==> src/rtl/regfile_wb_arbiter_if.sv <==
// ---------------------------------------------------------------------------
// regfile_wb_arbiter_if
// Bundles every non-clock signal of the register-bank write-port arbiter.
//   ALU writeback  : alu_valid/alu_rd/alu_data in, alu_ready out
//   MEM writeback  : mem_valid/mem_rd/mem_data in, mem_ready out
//   Issue/hazard   : issue_valid/issue_rd, rs1_addr/rs2_addr in,
//                    rs1_busy/rs2_busy out
//   Bank write port: rf_we/rf_waddr/rf_wdata out, waw_error out
// The master modport is the surrounding pipeline; the slave modport is the
// arbiter itself.
// ---------------------------------------------------------------------------
interface regfile_wb_arbiter_if #(
  parameter int DATA_W = 32,
  parameter int ADDR_W = 5
);
  logic              alu_valid;
  logic              alu_ready;
  logic [ADDR_W-1:0] alu_rd;
  logic [DATA_W-1:0] alu_data;

  logic              mem_valid;
  logic              mem_ready;
  logic [ADDR_W-1:0] mem_rd;
  logic [DATA_W-1:0] mem_data;

  logic              issue_valid;
  logic [ADDR_W-1:0] issue_rd;
  logic [ADDR_W-1:0] rs1_addr;
  logic [ADDR_W-1:0] rs2_addr;
  logic              rs1_busy;
  logic              rs2_busy;

  logic              rf_we;
  logic [ADDR_W-1:0] rf_waddr;
  logic [DATA_W-1:0] rf_wdata;
  logic              waw_error;

  modport master (
    output alu_valid, alu_rd, alu_data,
    output mem_valid, mem_rd, mem_data,
    output issue_valid, issue_rd, rs1_addr, rs2_addr,
    input  alu_ready, mem_ready, rs1_busy, rs2_busy,
    input  rf_we, rf_waddr, rf_wdata, waw_error
  );

  modport slave (
    input  alu_valid, alu_rd, alu_data,
    input  mem_valid, mem_rd, mem_data,
    input  issue_valid, issue_rd, rs1_addr, rs2_addr,
    output alu_ready, mem_ready, rs1_busy, rs2_busy,
    output rf_we, rf_waddr, rf_wdata, waw_error
  );
endinterface

==> src/rtl/regfile_wb_arbiter.sv <==
// ---------------------------------------------------------------------------
// regfile_wb_arbiter
// Buffers writeback beats from the ALU and load paths in one small FIFO each,
// round-robins the FIFO heads onto the single register-bank write port and
// keeps a per-register pending scoreboard for RAW stalls and WAW detection.
// Ports:
//   clk   - rising-edge clock
//   rst_n - asynchronous active-low reset
//   bus   - regfile_wb_arbiter_if.slave (handshakes, scoreboard, write port)
// ---------------------------------------------------------------------------
module regfile_wb_arbiter #(
  parameter int DATA_W     = 32,
  parameter int ADDR_W     = 5,
  parameter int FIFO_DEPTH = 2
) (
  input  logic                  clk,
  input  logic                  rst_n,
  regfile_wb_arbiter_if.slave   bus
);
  localparam int NREG  = 1 << ADDR_W;
  localparam int PTR_W = $clog2(FIFO_DEPTH);
  localparam int CNT_W = $clog2(FIFO_DEPTH + 1);

  typedef enum logic {
    GRANT_ALU = 1'b0,
    GRANT_MEM = 1'b1
  } grant_e;

  // Source 0 is the ALU path, source 1 the load path.
  logic [1:0]        in_valid;
  logic [1:0]        in_ready;
  logic [1:0]        head_valid;
  logic [1:0]        pop;
  logic [ADDR_W-1:0] in_rd     [2];
  logic [DATA_W-1:0] in_data   [2];
  logic [ADDR_W-1:0] head_rd   [2];
  logic [DATA_W-1:0] head_data [2];

  assign in_valid   = {bus.mem_valid, bus.alu_valid};
  assign in_rd[0]   = bus.alu_rd;
  assign in_rd[1]   = bus.mem_rd;
  assign in_data[0] = bus.alu_data;
  assign in_data[1] = bus.mem_data;

  assign bus.alu_ready = in_ready[0];
  assign bus.mem_ready = in_ready[1];

  genvar gi;

  // -------------------------------------------------------------------------
  // Per-source FIFOs: circular pointers plus an occupancy count. Ready only
  // looks at the count, so a pop while full does not admit a push that cycle.
  // -------------------------------------------------------------------------
  generate
    for (gi = 0; gi < 2; gi++) begin : g_fifo
      logic [ADDR_W-1:0] rd_mem_q   [FIFO_DEPTH];
      logic [DATA_W-1:0] data_mem_q [FIFO_DEPTH];
      logic [PTR_W-1:0]  wptr_q, wptr_d;
      logic [PTR_W-1:0]  rptr_q, rptr_d;
      logic [CNT_W-1:0]  count_q, count_d;
      logic              push;

      assign in_ready[gi]   = (count_q != CNT_W'(FIFO_DEPTH));
      assign head_valid[gi] = (count_q != '0);
      assign push           = in_valid[gi] & in_ready[gi];
      assign head_rd[gi]    = rd_mem_q[rptr_q];
      assign head_data[gi]  = data_mem_q[rptr_q];

      // Power-of-two depth lets the pointers wrap by plain overflow.
      always_comb begin
        wptr_d  = push ? wptr_q + 1'b1 : wptr_q;
        rptr_d  = pop[gi] ? rptr_q + 1'b1 : rptr_q;
        count_d = count_q + CNT_W'(push) - CNT_W'(pop[gi]);
      end

      always_ff @(posedge clk or negedge rst_n) begin
        if (!rst_n) begin
          wptr_q  <= '0;
          rptr_q  <= '0;
          count_q <= '0;
        end else begin
          wptr_q  <= wptr_d;
          rptr_q  <= rptr_d;
          count_q <= count_d;
        end
      end

      // Storage needs no reset: the count gates every read of it.
      always_ff @(posedge clk) begin
        if (push) begin
          rd_mem_q[wptr_q]   <= in_rd[gi];
          data_mem_q[wptr_q] <= in_data[gi];
        end
      end
    end
  endgenerate

  // -------------------------------------------------------------------------
  // Round-robin arbiter and registered write port.
  // -------------------------------------------------------------------------
  grant_e            last_grant_q, last_grant_d;
  logic              grant_alu, grant_mem;
  logic              rf_we_q, rf_we_d;
  logic [ADDR_W-1:0] rf_waddr_q, rf_waddr_d;
  logic [DATA_W-1:0] rf_wdata_q, rf_wdata_d;

  always_comb begin
    // On contention the source that did not win last time goes first.
    grant_alu    = head_valid[0] && (!head_valid[1] || last_grant_q == GRANT_MEM);
    grant_mem    = head_valid[1] && !grant_alu;
    pop          = {grant_mem, grant_alu};
    last_grant_d = last_grant_q;
    rf_we_d      = 1'b0;
    rf_waddr_d   = rf_waddr_q;
    rf_wdata_d   = rf_wdata_q;
    if (grant_alu) begin
      last_grant_d = GRANT_ALU;
      rf_we_d      = (head_rd[0] != '0);
      rf_waddr_d   = head_rd[0];
      rf_wdata_d   = head_data[0];
    end else if (grant_mem) begin
      last_grant_d = GRANT_MEM;
      rf_we_d      = (head_rd[1] != '0);
      rf_waddr_d   = head_rd[1];
      rf_wdata_d   = head_data[1];
    end
  end

  always_ff @(posedge clk or negedge rst_n) begin
    if (!rst_n) begin
      last_grant_q <= GRANT_MEM;
      rf_we_q      <= 1'b0;
      rf_waddr_q   <= '0;
      rf_wdata_q   <= '0;
    end else begin
      last_grant_q <= last_grant_d;
      rf_we_q      <= rf_we_d;
      rf_waddr_q   <= rf_waddr_d;
      rf_wdata_q   <= rf_wdata_d;
    end
  end

  assign bus.rf_we    = rf_we_q;
  assign bus.rf_waddr = rf_waddr_q;
  assign bus.rf_wdata = rf_wdata_q;

  // -------------------------------------------------------------------------
  // Pending scoreboard. A bit clears on the edge that commits its write and
  // a same-cycle issue to that register re-sets it (set has priority).
  // -------------------------------------------------------------------------
  logic [NREG-1:0] pending_q, pending_d;
  logic            waw_error_q, waw_error_d;
  logic            waw_hit;

  assign pending_d[0] = 1'b0;

  generate
    for (gi = 1; gi < NREG; gi++) begin : g_pending
      logic set_bit, clr_bit;
      assign set_bit       = bus.issue_valid && (bus.issue_rd == ADDR_W'(gi));
      assign clr_bit       = rf_we_q && (rf_waddr_q == ADDR_W'(gi));
      assign pending_d[gi] = set_bit | (pending_q[gi] & ~clr_bit);
    end
  endgenerate

  // pending_q[0] is always 0, so issue_rd == 0 can never raise the flag.
  assign waw_hit     = bus.issue_valid && pending_q[bus.issue_rd] &&
                       !(rf_we_q && rf_waddr_q == bus.issue_rd);
  assign waw_error_d = waw_error_q | waw_hit;

  always_ff @(posedge clk or negedge rst_n) begin
    if (!rst_n) begin
      pending_q   <= '0;
      waw_error_q <= 1'b0;
    end else begin
      pending_q   <= pending_d;
      waw_error_q <= waw_error_d;
    end
  end

  assign bus.rs1_busy  = pending_q[bus.rs1_addr];
  assign bus.rs2_busy  = pending_q[bus.rs2_addr];
  assign bus.waw_error = waw_error_q;

endmodule
==> src/flat_wrapper.sv <==
// flat-port wrapper written by rule: the top's interface ports become plain ports
module regfile_wb_arbiter_flat 
#(
  parameter int DATA_W     = 32,
  parameter int ADDR_W     = 5,
  parameter int FIFO_DEPTH = 2
)
  (clk, rst_n, bus_alu_valid, bus_alu_rd, bus_alu_data, bus_mem_valid, bus_mem_rd, bus_mem_data, bus_issue_valid, bus_issue_rd, bus_rs1_addr, bus_rs2_addr, bus_alu_ready, bus_mem_ready, bus_rs1_busy, bus_rs2_busy, bus_rf_we, bus_rf_waddr, bus_rf_wdata, bus_waw_error);
  regfile_wb_arbiter_if #(.DATA_W(DATA_W), .ADDR_W(ADDR_W)) bus_i ();
  input  logic clk;
  input  logic rst_n;
  input wire logic [$bits(bus_i.alu_valid)-1:0] bus_alu_valid;
  input wire logic [$bits(bus_i.alu_rd)-1:0] bus_alu_rd;
  input wire logic [$bits(bus_i.alu_data)-1:0] bus_alu_data;
  input wire logic [$bits(bus_i.mem_valid)-1:0] bus_mem_valid;
  input wire logic [$bits(bus_i.mem_rd)-1:0] bus_mem_rd;
  input wire logic [$bits(bus_i.mem_data)-1:0] bus_mem_data;
  input wire logic [$bits(bus_i.issue_valid)-1:0] bus_issue_valid;
  input wire logic [$bits(bus_i.issue_rd)-1:0] bus_issue_rd;
  input wire logic [$bits(bus_i.rs1_addr)-1:0] bus_rs1_addr;
  input wire logic [$bits(bus_i.rs2_addr)-1:0] bus_rs2_addr;
  output wire logic [$bits(bus_i.alu_ready)-1:0] bus_alu_ready;
  output wire logic [$bits(bus_i.mem_ready)-1:0] bus_mem_ready;
  output wire logic [$bits(bus_i.rs1_busy)-1:0] bus_rs1_busy;
  output wire logic [$bits(bus_i.rs2_busy)-1:0] bus_rs2_busy;
  output wire logic [$bits(bus_i.rf_we)-1:0] bus_rf_we;
  output wire logic [$bits(bus_i.rf_waddr)-1:0] bus_rf_waddr;
  output wire logic [$bits(bus_i.rf_wdata)-1:0] bus_rf_wdata;
  output wire logic [$bits(bus_i.waw_error)-1:0] bus_waw_error;
  assign bus_i.alu_valid = bus_alu_valid;
  assign bus_i.alu_rd = bus_alu_rd;
  assign bus_i.alu_data = bus_alu_data;
  assign bus_i.mem_valid = bus_mem_valid;
  assign bus_i.mem_rd = bus_mem_rd;
  assign bus_i.mem_data = bus_mem_data;
  assign bus_i.issue_valid = bus_issue_valid;
  assign bus_i.issue_rd = bus_issue_rd;
  assign bus_i.rs1_addr = bus_rs1_addr;
  assign bus_i.rs2_addr = bus_rs2_addr;
  assign bus_alu_ready = bus_i.alu_ready;
  assign bus_mem_ready = bus_i.mem_ready;
  assign bus_rs1_busy = bus_i.rs1_busy;
  assign bus_rs2_busy = bus_i.rs2_busy;
  assign bus_rf_we = bus_i.rf_we;
  assign bus_rf_waddr = bus_i.rf_waddr;
  assign bus_rf_wdata = bus_i.rf_wdata;
  assign bus_waw_error = bus_i.waw_error;
  regfile_wb_arbiter #(.DATA_W(DATA_W), .ADDR_W(ADDR_W), .FIFO_DEPTH(FIFO_DEPTH)) u_core (.clk(clk), .rst_n(rst_n), .bus(bus_i));
endmodule
==> config.mk <==
export PLATFORM = asap7
export DESIGN_NAME = regfile_wb_arbiter_flat
export DESIGN_NICKNAME = d
export VERILOG_FILES = /design/src/rtl/regfile_wb_arbiter_if.sv /design/src/rtl/regfile_wb_arbiter.sv /design/src/flat_wrapper.sv
export SDC_FILE = /design/constraint.sdc
export NUM_CORES = 1
export LEC_CHECK = 0
export ABC_CLOCK_PERIOD_IN_PS = 255
export BUFFER_PORTS_ARGS = -buffer_cell BUFx2_ASAP7_75t_R
export CORE_UTILIZATION = 35
export CORNER = BC
export CTS_BUF_LIST = BUFx8_ASAP7_75t_R
export CTS_CLUSTER_SIZE = 20
export DETAILED_ROUTE_END_ITERATION = 7
export SYNTH_ARGS = -nofsm -noshare
export SYNTH_HDL_FRONTEND = slang
export SYNTH_SLANG_ARGS = --single-unit
export TNS_END_PERCENT = 50
==> constraint.sdc <==
# times in ps, capacitances in fF
create_clock -name clk -period 255 [get_ports clk]
set_clock_uncertainty 10 [all_clocks]
set_input_delay 51 -clock clk [delete_from_list [all_inputs] [get_ports clk]]
set_output_delay 51 -clock clk [all_outputs]
set_load 1 [all_outputs]
==> metrics.txt, run 1 <==
# TYPE chip_impl_metric gauge
chip_impl_metric{name="multiInputGateArea",unit="um^2"} 76.4
chip_impl_metric{name="post_drt_via_cell_ratio",unit=""} 6.82
chip_impl_metric{name="drive_gt1_frac",unit=""} 0.360
chip_impl_metric{name="grt_first_pass_wirelength",unit="um"} 5830
chip_impl_metric{name="cp_slowest_stage_delay",unit="ps"} 53
chip_impl_metric{name="synthToLayoutAreaGrowth",unit="%"} 19.9
chip_impl_metric{name="ys_seq_elements",unit=""} 227
chip_impl_info{name="worst_r2r_startpoint",value="u_core.g_fifo[1].count_q[1]"} 1
chip_impl_metric{name="yosys.area_share.adder",unit=""} 0
chip_impl_metric{name="syn_avg_cell_area",unit="um^2"} 0.129
chip_impl_metric{name="fillers",unit=""} 2317
chip_impl_metric{name="cap_violations",unit=""} 0
chip_impl_info{name="cts_tree",value="done"} 1
chip_impl_metric{name="async_reset_ff_frac",unit=""} 0.348
chip_impl_metric{name="p_leak",unit="nW"} 109
chip_impl_metric{name="power.density_cell_area",unit="nW/um^2"} 42100
chip_impl_info{name="outcome",value="finished with violations"} 1
chip_impl_metric{name="yosys_synthesis_warning_count",unit=""} 1
chip_impl_metric{name="preCtsSetupSlack",unit="ps"} -6.80
chip_impl_metric{name="hpwl",unit="um"} 2660
chip_impl_metric{name="htreeDepth",unit=""} 1
chip_impl_metric{name="routability_congestion",unit=""} 0.567
chip_impl_metric{name="post-place-cells",unit=""} 1592
chip_impl_metric{name="pin_count_of_the_biggest_net_entering_global_routing",unit=""} 44
chip_impl_info{name="cts.root.buffer_cell",value="BUFx8"} 1
chip_impl_metric{name="dr.pass1.iters",unit=""} 4
chip_impl_metric{name="finalWorstSetupSlack",unit="ps"} -38.5
chip_impl_metric{name="dr_wl_m4",unit="um"} 309
chip_impl_info{name="most-common-layout-cells",value="245 x BUFx2, 185 x AO21x1, 154 x INVx1, 148 x DFFHQNx1, 133 x NAND2x1"} 1
chip_impl_metric{name="fp-row-count",unit=""} 79
chip_impl_metric{name="drt_iter0_markers",unit=""} 281
chip_impl_info{name="synth_comb_area_leader",value="compound AO/OA/AOI/OAI gates"} 1
chip_impl_metric{name="grt_pass1_vias",unit=""} 11100
chip_impl_info{name="post-synth-top-area-cell",value="DFFHQNx1"} 1
chip_impl_metric{name="tightestPinTransition",unit="ps"} 89.7
chip_impl_metric{name="post-route-period-util",unit=""} 1.15
chip_impl_metric{name="grt_overflow",unit=""} 0
chip_impl_metric{name="fp.dieH",unit="um"} 23.6
chip_impl_metric{name="gr_layer_usage_m3",unit=""} 0.165
chip_impl_metric{name="critical_path_depth",unit=""} 7
chip_impl_info{name="layout.cells.most_common",value="BUFx2"} 1
chip_impl_info{name="violations",value="negative setup slack"} 1
chip_impl_info{name="critPathLaunch",value="u_core.pending_q[18]"} 1
chip_impl_info{name="cp_cell_sequence",value="NAND2x1 -> OA211x2 -> OR3x1 -> AND3x1 -> OR3x1 -> AND2x2 -> BUFx3"} 1
chip_impl_metric{name="dieArea",unit="um^2"} 555
chip_impl_info{name="rsz0062_at_grt",value="yes"} 1
chip_impl_metric{name="ant_nets",unit=""} 0
chip_impl_metric{name="clk-insertion-delay-late",unit="ps"} 64
chip_impl_metric{name="vias",unit=""} 12100
chip_impl_metric{name="post_drt_wl_per_cell",unit="um"} 2.13
chip_impl_info{name="cpMostUsedCell",value="OR3x1"} 1
chip_impl_metric{name="post_synth_instance_area",unit="um^2"} 163
chip_impl_metric{name="grtUsageTotal",unit=""} 0.0807
chip_impl_metric{name="syn-instance-count",unit=""} 1258
chip_impl_metric{name="fp.dieW",unit="um"} 23.6
chip_impl_info{name="critical-path-slowest-cell",value="DFFASRHQNx1"} 1
chip_impl_metric{name="place.port_buffers",unit=""} 136
chip_impl_metric{name="wl",unit="um"} 3780
chip_impl_metric{name="antenna_cells",unit=""} 0
chip_impl_metric{name="crit_buf_inv",unit=""} 1
chip_impl_metric{name="synth-compound-area-share",unit=""} 0.244
chip_impl_info{name="synth.area.top_cells",value="DFFHQNx1 27%, DFFASRHQNx1 18%, AO21x1 9.9%, OA211x2 8.2%, NAND2x1 7.2%"} 1
chip_impl_info{name="synth_top_flop_cell",value="DFFHQNx1"} 1
chip_impl_info{name="startpoint_type",value="register"} 1
chip_impl_info{name="timing.rr.end",value="u_core.bus.rf_waddr[1]"} 1
chip_impl_metric{name="max-slew-margin-rel",unit=""} 0.720
chip_impl_metric{name="max_freq",unit="MHz"} 3410
chip_impl_metric{name="initial_utilization",unit=""} 0.355
chip_impl_metric{name="cp_data_arrival_time",unit="ps"} 233
chip_impl_metric{name="floorplan.core_area",unit="um^2"} 458
chip_impl_info{name="critPathCapture",value="bus_rs1_busy"} 1
chip_impl_metric{name="period_needed",unit="ps"} 294
chip_impl_metric{name="m2_length",unit="um"} 1530
chip_impl_metric{name="cts-root-to-sink-buffers",unit=""} 3
chip_impl_info{name="grt_busiest_layer",value="M2"} 1
chip_impl_metric{name="cts_made_buffers",unit=""} 28
chip_impl_metric{name="synth_top_area_frac",unit=""} 0.265
chip_impl_info{name="holdCritPathClass",value="input port to register"} 1
chip_impl_metric{name="post_layout_nonfiller_instances",unit=""} 1771
chip_impl_metric{name="netlist-cell-type-count",unit=""} 34
chip_impl_metric{name="timing.critical_path.fanout_max",unit=""} 4
chip_impl_metric{name="drc",unit=""} 0
chip_impl_metric{name="seqCellArea",unit="um^2"} 73.1
chip_impl_info{name="cpLargestDelayFamily",value="simple AND/OR/NAND/NOR gates"} 1
chip_impl_metric{name="rr_worst_depth",unit=""} 7
chip_impl_metric{name="timing_max_transition_violations_final",unit=""} 0
chip_impl_info{name="type_of_the_setup_path_with_the_least_slack",value="register to primary output"} 1
chip_impl_metric{name="nNetsFinal",unit=""} 1687
chip_impl_metric{name="synth-simple-area-share",unit=""} 0.220
chip_impl_metric{name="post_synth_xor_area_fraction",unit=""} 0.00493
chip_impl_metric{name="worst_ir_drop_on_vdd",unit="mV"} 11.4
chip_impl_metric{name="num_io_pins",unit=""} 137
chip_impl_metric{name="wl_m3",unit="um"} 1820
chip_impl_metric{name="reg_clk_slew_reported_paths",unit="ps"} 12
chip_impl_metric{name="reg2reg_setup_slack",unit="ps"} 25
chip_impl_info{name="setup.worst_path.end_class",value="primary output"} 1
chip_impl_metric{name="final-hold-violation-count",unit=""} 0
chip_impl_metric{name="worstPathRequired",unit="ps"} 194
chip_impl_metric{name="synth-seq-area-share",unit=""} 0.449
chip_impl_metric{name="grt.m2_usage",unit=""} 0.188
chip_impl_metric{name="gr-usage-m4",unit=""} 0.0218
chip_impl_metric{name="clkSinkCount",unit=""} 227
chip_impl_metric{name="setup_viol_count_final",unit=""} 2
## cell type report
| cell class | instances | share of cell area |
|---|---|---|
| multi-input cells | 802 | 0.392 |
| flip-flops and latches | 227 | 0.375 |
| repair buffers | 308 | 0.125 |
| inverters | 147 | 0.0332 |
| clock buffers | 32 | 0.0287 |
| well taps | 158 | 0.0236 |
| tie cells | 79 | 0.0177 |
| clock inverters | 18 | 0.00501 |
## cells by family (layout without fill, tap and decap cells)
| logic type | Yosys count | count (layout) |
|---|---|---|
| AOI/OAI and AO/OA | 389 | 389 |
| xor gates and xnor gates | 5 | 5 |
| buffers and inverters | 228 | 505 |
| DFF | 227 | 227 |
| other | 1 | 79 |
| and+or+nand+nor | 408 | 408 |
## flip-flops by register name, summed over array words and instances, names as in the netlist
register and cells:
u_core.g_fifo.data_mem_q 128, u_core.g_fifo.wptr_q 2, u_core.last_grant_q 1, u_core.bus.rf_we 1, u_core.g_fifo.count_q 4, u_core.g_fifo.rptr_q 2, u_core.pending_q 31, u_core.g_fifo.rd_mem_q 20
u_core.bus.waw_error 1, u_core.bus.rf_wdata 32, u_core.bus.rf_waddr 5
## repair_timing
action	in CTS	in global routing
pin swaps	12	11
hold buffers	109	2
hold endpoints to repair	147	2
resized for setup	2	0
setup buffers	8	10
setup endpoints to repair	2	2
## through the flow
stage                     setup TNS (ps)  hold slack [ps]  power, mW  area (um^2)   util
after global routing               -91.5            0.552       8.51          195  0.425
after floorplan                        0             15.2       6.46          166      -
after detailed placement           -13.1             28.9       7.04          179  0.390
after CTS                          -87.8           0.0176       8.20          194  0.423
final                              -76.8             3.43       8.20          195  0.425
after global placement             -11.5             28.9       7.02          179  0.390
## per-layer routing
metal	share of wire	vias up
M4	0.082	124
M1	-	4784
M7	0	-
M3	0.48	571
M5	0.033	0
M6	0	0
M2	0.40	6594
## report_power, final
group          switching, mW  total (mW)  leakage [nW]  internal, mW
Clock                  0.500        1.08          5.38         0.584
Sequential             0.503        3.08          32.5          2.57
Combinational           1.86        4.04          71.4          2.18
Total                   2.87        8.20           109          5.34
## Yosys cell counts (3+ instances only)
cell / n
AO21x1: 185
DFFHQNx1: 148
INVx1: 144
NAND2x1: 133
NOR2x1: 119
OA211x2: 114
DFFASRHQNx1: 79
OR3x1: 62
BUFx2: 61
AND2x2: 53
OA21x2: 38
AND3x1: 27
OAI21x1: 27
BUFx3: 12
OR2x2: 9
AOI21x1: 8
AO32x1: 6
BUFx6f: 6
OA33x2: 4
INVx2: 3
OAI22x1: 3
XNOR2x2: 3
## worst min-delay path, delay by kind of cell
family	cells	cell delay [ps]
AO/OA/AOI/OAI	1	14
buffers and inverters	2	24
## worst min-delay path by stage
stage	startpoint	endpoint	cells past startpoint
floorplan	rst_n	u_core.last_grant_q	0
global placement	u_core.pending_q[1]	u_core.pending_q[1]	1
detailed placement	u_core.pending_q[2]	u_core.pending_q[2]	1
CTS	bus_alu_data[4]	u_core.g_fifo[0].data_mem_q[0][4]	3
global route	bus_alu_rd[3]	u_core.g_fifo[0].rd_mem_q[1][3]	3
finish	bus_alu_rd[3]	u_core.g_fifo[0].rd_mem_q[1][3]	3
(Power assumes the default switching activity.)
==> inputs of run 2 (changes only) <==
Settings changed: CORE_ASPECT_RATIO set to 1.4.
==> run 2 against run 1 <==
Effect of this change: the run still ends with negative setup slack unresolved; critical path depth unchanged; via count decreased by 1.3%; clock-buffer cell count unchanged; final cell count decreased by 0.17%; total power decreased by 0.33%; cell area decreased by 0.79%; hold slack improved by 0.50 ps; clock power about the same; critical endpoint is now bus_rs2_busy; largest power group unchanged.
==> metrics.txt, run 2 (synthesized netlist as in run 1, its figures left out) <==
# TYPE chip_impl_metric gauge
chip_impl_metric{name="post-route-period-util",unit=""} 1.14
chip_impl_metric{name="fp-row-count",unit=""} 94
chip_impl_metric{name="routability_congestion",unit=""} 0.561
chip_impl_metric{name="post_drt_wl_per_cell",unit="um"} 2.14
chip_impl_info{name="cts.root.buffer_cell",value="BUFx8"} 1
chip_impl_metric{name="vias",unit=""} 11900
chip_impl_metric{name="timing.hold.ws",unit="ps"} 3.94
chip_impl_metric{name="wl",unit="um"} 3780
chip_impl_info{name="most-common-layout-cells",value="216 x BUFx2, 185 x AO21x1, 150 x INVx1, 148 x DFFHQNx1, 133 x NAND2x1"} 1
chip_impl_metric{name="fp.dieW",unit="um"} 20.2
chip_impl_metric{name="setup_tns",unit="ps"} -73.2
chip_impl_metric{name="htreeDepth",unit=""} 1
chip_impl_metric{name="clkSinkCount",unit=""} 227
chip_impl_info{name="top_signal_layer_used",value="M5"} 1
chip_impl_metric{name="timing_max_transition_violations_final",unit=""} 0
chip_impl_metric{name="cp_slowest_stage_delay",unit="ps"} 55
chip_impl_metric{name="cap_violations",unit=""} 0
chip_impl_metric{name="drive_gt1_frac",unit=""} 0.349
chip_impl_info{name="cp_cell_sequence",value="NAND2x1 -> OA211x2 -> OR3x1 -> AND3x1 -> OR3x1 -> AND2x2 -> BUFx3"} 1
chip_impl_metric{name="multiInputGateArea",unit="um^2"} 76.4
chip_impl_info{name="startpoint_type",value="register"} 1
chip_impl_metric{name="grt_overflow",unit=""} 0
chip_impl_metric{name="p_leak",unit="nW"} 108
chip_impl_info{name="holdCritPathClass",value="input port to register"} 1
chip_impl_metric{name="max_freq",unit="MHz"} 3430
chip_impl_info{name="outcome",value="finished with violations"} 1
chip_impl_info{name="type_of_the_setup_path_with_the_least_slack",value="register to primary output"} 1
chip_impl_metric{name="tightestPinTransition",unit="ps"} 110
chip_impl_metric{name="dr_wl_m4",unit="um"} 351
chip_impl_metric{name="num_io_pins",unit=""} 137
chip_impl_metric{name="fp.dieH",unit="um"} 27.5
chip_impl_info{name="max_flop_register",value="u_core.g_fifo.data_mem_q"} 1
chip_impl_metric{name="preCtsSetupSlack",unit="ps"} -8.48
chip_impl_metric{name="floorplan.core_area",unit="um^2"} 460
chip_impl_info{name="critical-path-slowest-cell",value="DFFASRHQNx1"} 1
chip_impl_metric{name="crit_buf_inv",unit=""} 1
chip_impl_metric{name="worstPathRequired",unit="ps"} 194
chip_impl_metric{name="drt_iter0_markers",unit=""} 267
chip_impl_metric{name="finalWorstSetupSlack",unit="ps"} -36.9
chip_impl_info{name="setup.worst_path.end_class",value="primary output"} 1
chip_impl_metric{name="place.port_buffers",unit=""} 136
chip_impl_metric{name="final-hold-violation-count",unit=""} 0
chip_impl_metric{name="grt_first_pass_wirelength",unit="um"} 5840
chip_impl_metric{name="utilization",unit=""} 0.420
chip_impl_metric{name="clk-insertion-delay-late",unit="ps"} 62
chip_impl_metric{name="dieArea",unit="um^2"} 556
chip_impl_metric{name="max-slew-margin-rel",unit=""} 0.658
chip_impl_metric{name="ant_nets",unit=""} 0
chip_impl_metric{name="power.density_cell_area",unit="nW/um^2"} 42300
chip_impl_metric{name="drc",unit=""} 0
chip_impl_metric{name="post_drt_via_cell_ratio",unit=""} 6.74
chip_impl_metric{name="nNetsFinal",unit=""} 1656
chip_impl_info{name="violations",value="negative setup slack"} 1
chip_impl_info{name="layout.cells.most_common",value="BUFx2"} 1
chip_impl_metric{name="worst_ir_drop_on_vdd",unit="mV"} 8.75
chip_impl_metric{name="hpwl",unit="um"} 2730
chip_impl_metric{name="cts-root-to-sink-buffers",unit=""} 3
chip_impl_info{name="cpLargestDelayFamily",value="simple AND/OR/NAND/NOR gates"} 1
chip_impl_metric{name="m2_length",unit="um"} 1410
chip_impl_metric{name="grtUsageTotal",unit=""} 0.0814
chip_impl_metric{name="setup_viol_count_final",unit=""} 2
chip_impl_metric{name="cts_made_buffers",unit=""} 25
chip_impl_metric{name="synthToLayoutAreaGrowth",unit="%"} 18.9
chip_impl_metric{name="antenna_cells",unit=""} 0
chip_impl_metric{name="cp_data_arrival_time",unit="ps"} 231
chip_impl_metric{name="fillers",unit=""} 2357
chip_impl_metric{name="timing.critical_path.fanout_max",unit=""} 4
chip_impl_metric{name="pin_count_of_the_biggest_net_entering_global_routing",unit=""} 49
chip_impl_info{name="cpMostUsedCell",value="OR3x1"} 1
chip_impl_metric{name="p_total",unit="mW"} 8.18
chip_impl_metric{name="seqCellArea",unit="um^2"} 73.1
chip_impl_metric{name="reg_clk_slew_reported_paths",unit="ps"} 14
chip_impl_metric{name="initial_utilization",unit=""} 0.353
chip_impl_info{name="rsz0062_at_grt",value="yes"} 1
chip_impl_metric{name="period_needed",unit="ps"} 292
chip_impl_metric{name="largest_reg_flops",unit=""} 128
chip_impl_info{name="cts_tree",value="done"} 1
chip_impl_metric{name="wl_m3",unit="um"} 1890
chip_impl_metric{name="grt_pass1_vias",unit=""} 11100
chip_impl_metric{name="dr.pass1.iters",unit=""} 4
## run 2: cell count changes in the layout (fill, tap and decap cells not counted)
cell | before | now
BUFx2 | 245 | 216
INVx1 | 154 | 150
BUFx3 | 45 | 48
BUFx6f | 18 | 16
INVx3 | 0 | 2
INVx2 | 9 | 8
INVx4 | 1 | 0
INVx5 | 1 | 0
## run 2: tightest hold or removal path: cells and delay by family
family / cells / cell delay, ps
buf+inv: 2 / 23
compound gates: 1 / 14
## run 2: final timing paths
path | startpoint | end | slack, ps | depth (start not counted)
min reg2reg | u_core.pending_q[2] | u_core.pending_q[2] | 29 | 1
max in group asynchronous | rst_n | u_core.pending_q[27] | 165 | 5
min in group asynchronous | rst_n | u_core.last_grant_q | 14 | 4
max reg2reg | u_core.g_fifo[1].count_q[1] | u_core.bus.rf_wdata[21] | 26 | 7
min | bus_mem_data[6] | u_core.g_fifo[1].data_mem_q[1][6] | 4 | 3
max | u_core.pending_q[23] | bus_rs2_busy | -37 | 7
## run 2: timing repair
action / CTS / global route
hold buffers: 81 / 1
endpoints found under the hold margin: 130 / 1
resized for setup: 2 / 0
pin swaps: 10 / 7
setup buffers: 12 / 5
setup endpoints to repair: 2 / 2
## run 2: metrics by stage
stage               area, um^2  cells
floorplan                  166   1336
global placement           180   1624
detailed placement         180   1624
CTS                        193   1762
global route               193   1768
finish                     193   1768
## run 2: final cells by class
| type | count | area share |
|---|---|---|
| multi-input cells | 802 | 0.395 |
| flip-flops and latches | 227 | 0.378 |
| repair buffers | 280 | 0.115 |
| inverters | 147 | 0.0335 |
| clock buffers | 32 | 0.0289 |
| well taps | 188 | 0.0283 |
| tie cells | 79 | 0.0179 |
| clock inverters | 13 | 0.00362 |
## run 2: power by group
| part | switching [mW] | internal [mW] | total (mW) |
|---|---|---|---|
| logic | 1.87 | 2.17 | 4.04 |
| registers | 0.507 | 2.57 | 3.08 |
| clock network | 0.480 | 0.579 | 1.06 |
| total | 2.86 | 5.32 | 8.18 |
## run 2: layer usage
metal	vias to the layer above	track usage
M6	0	0
M4	106	0.0242
M5	0	0.0208
M7	-	0
M2	6450	0.178
M3	645	0.173
M1	4720	-
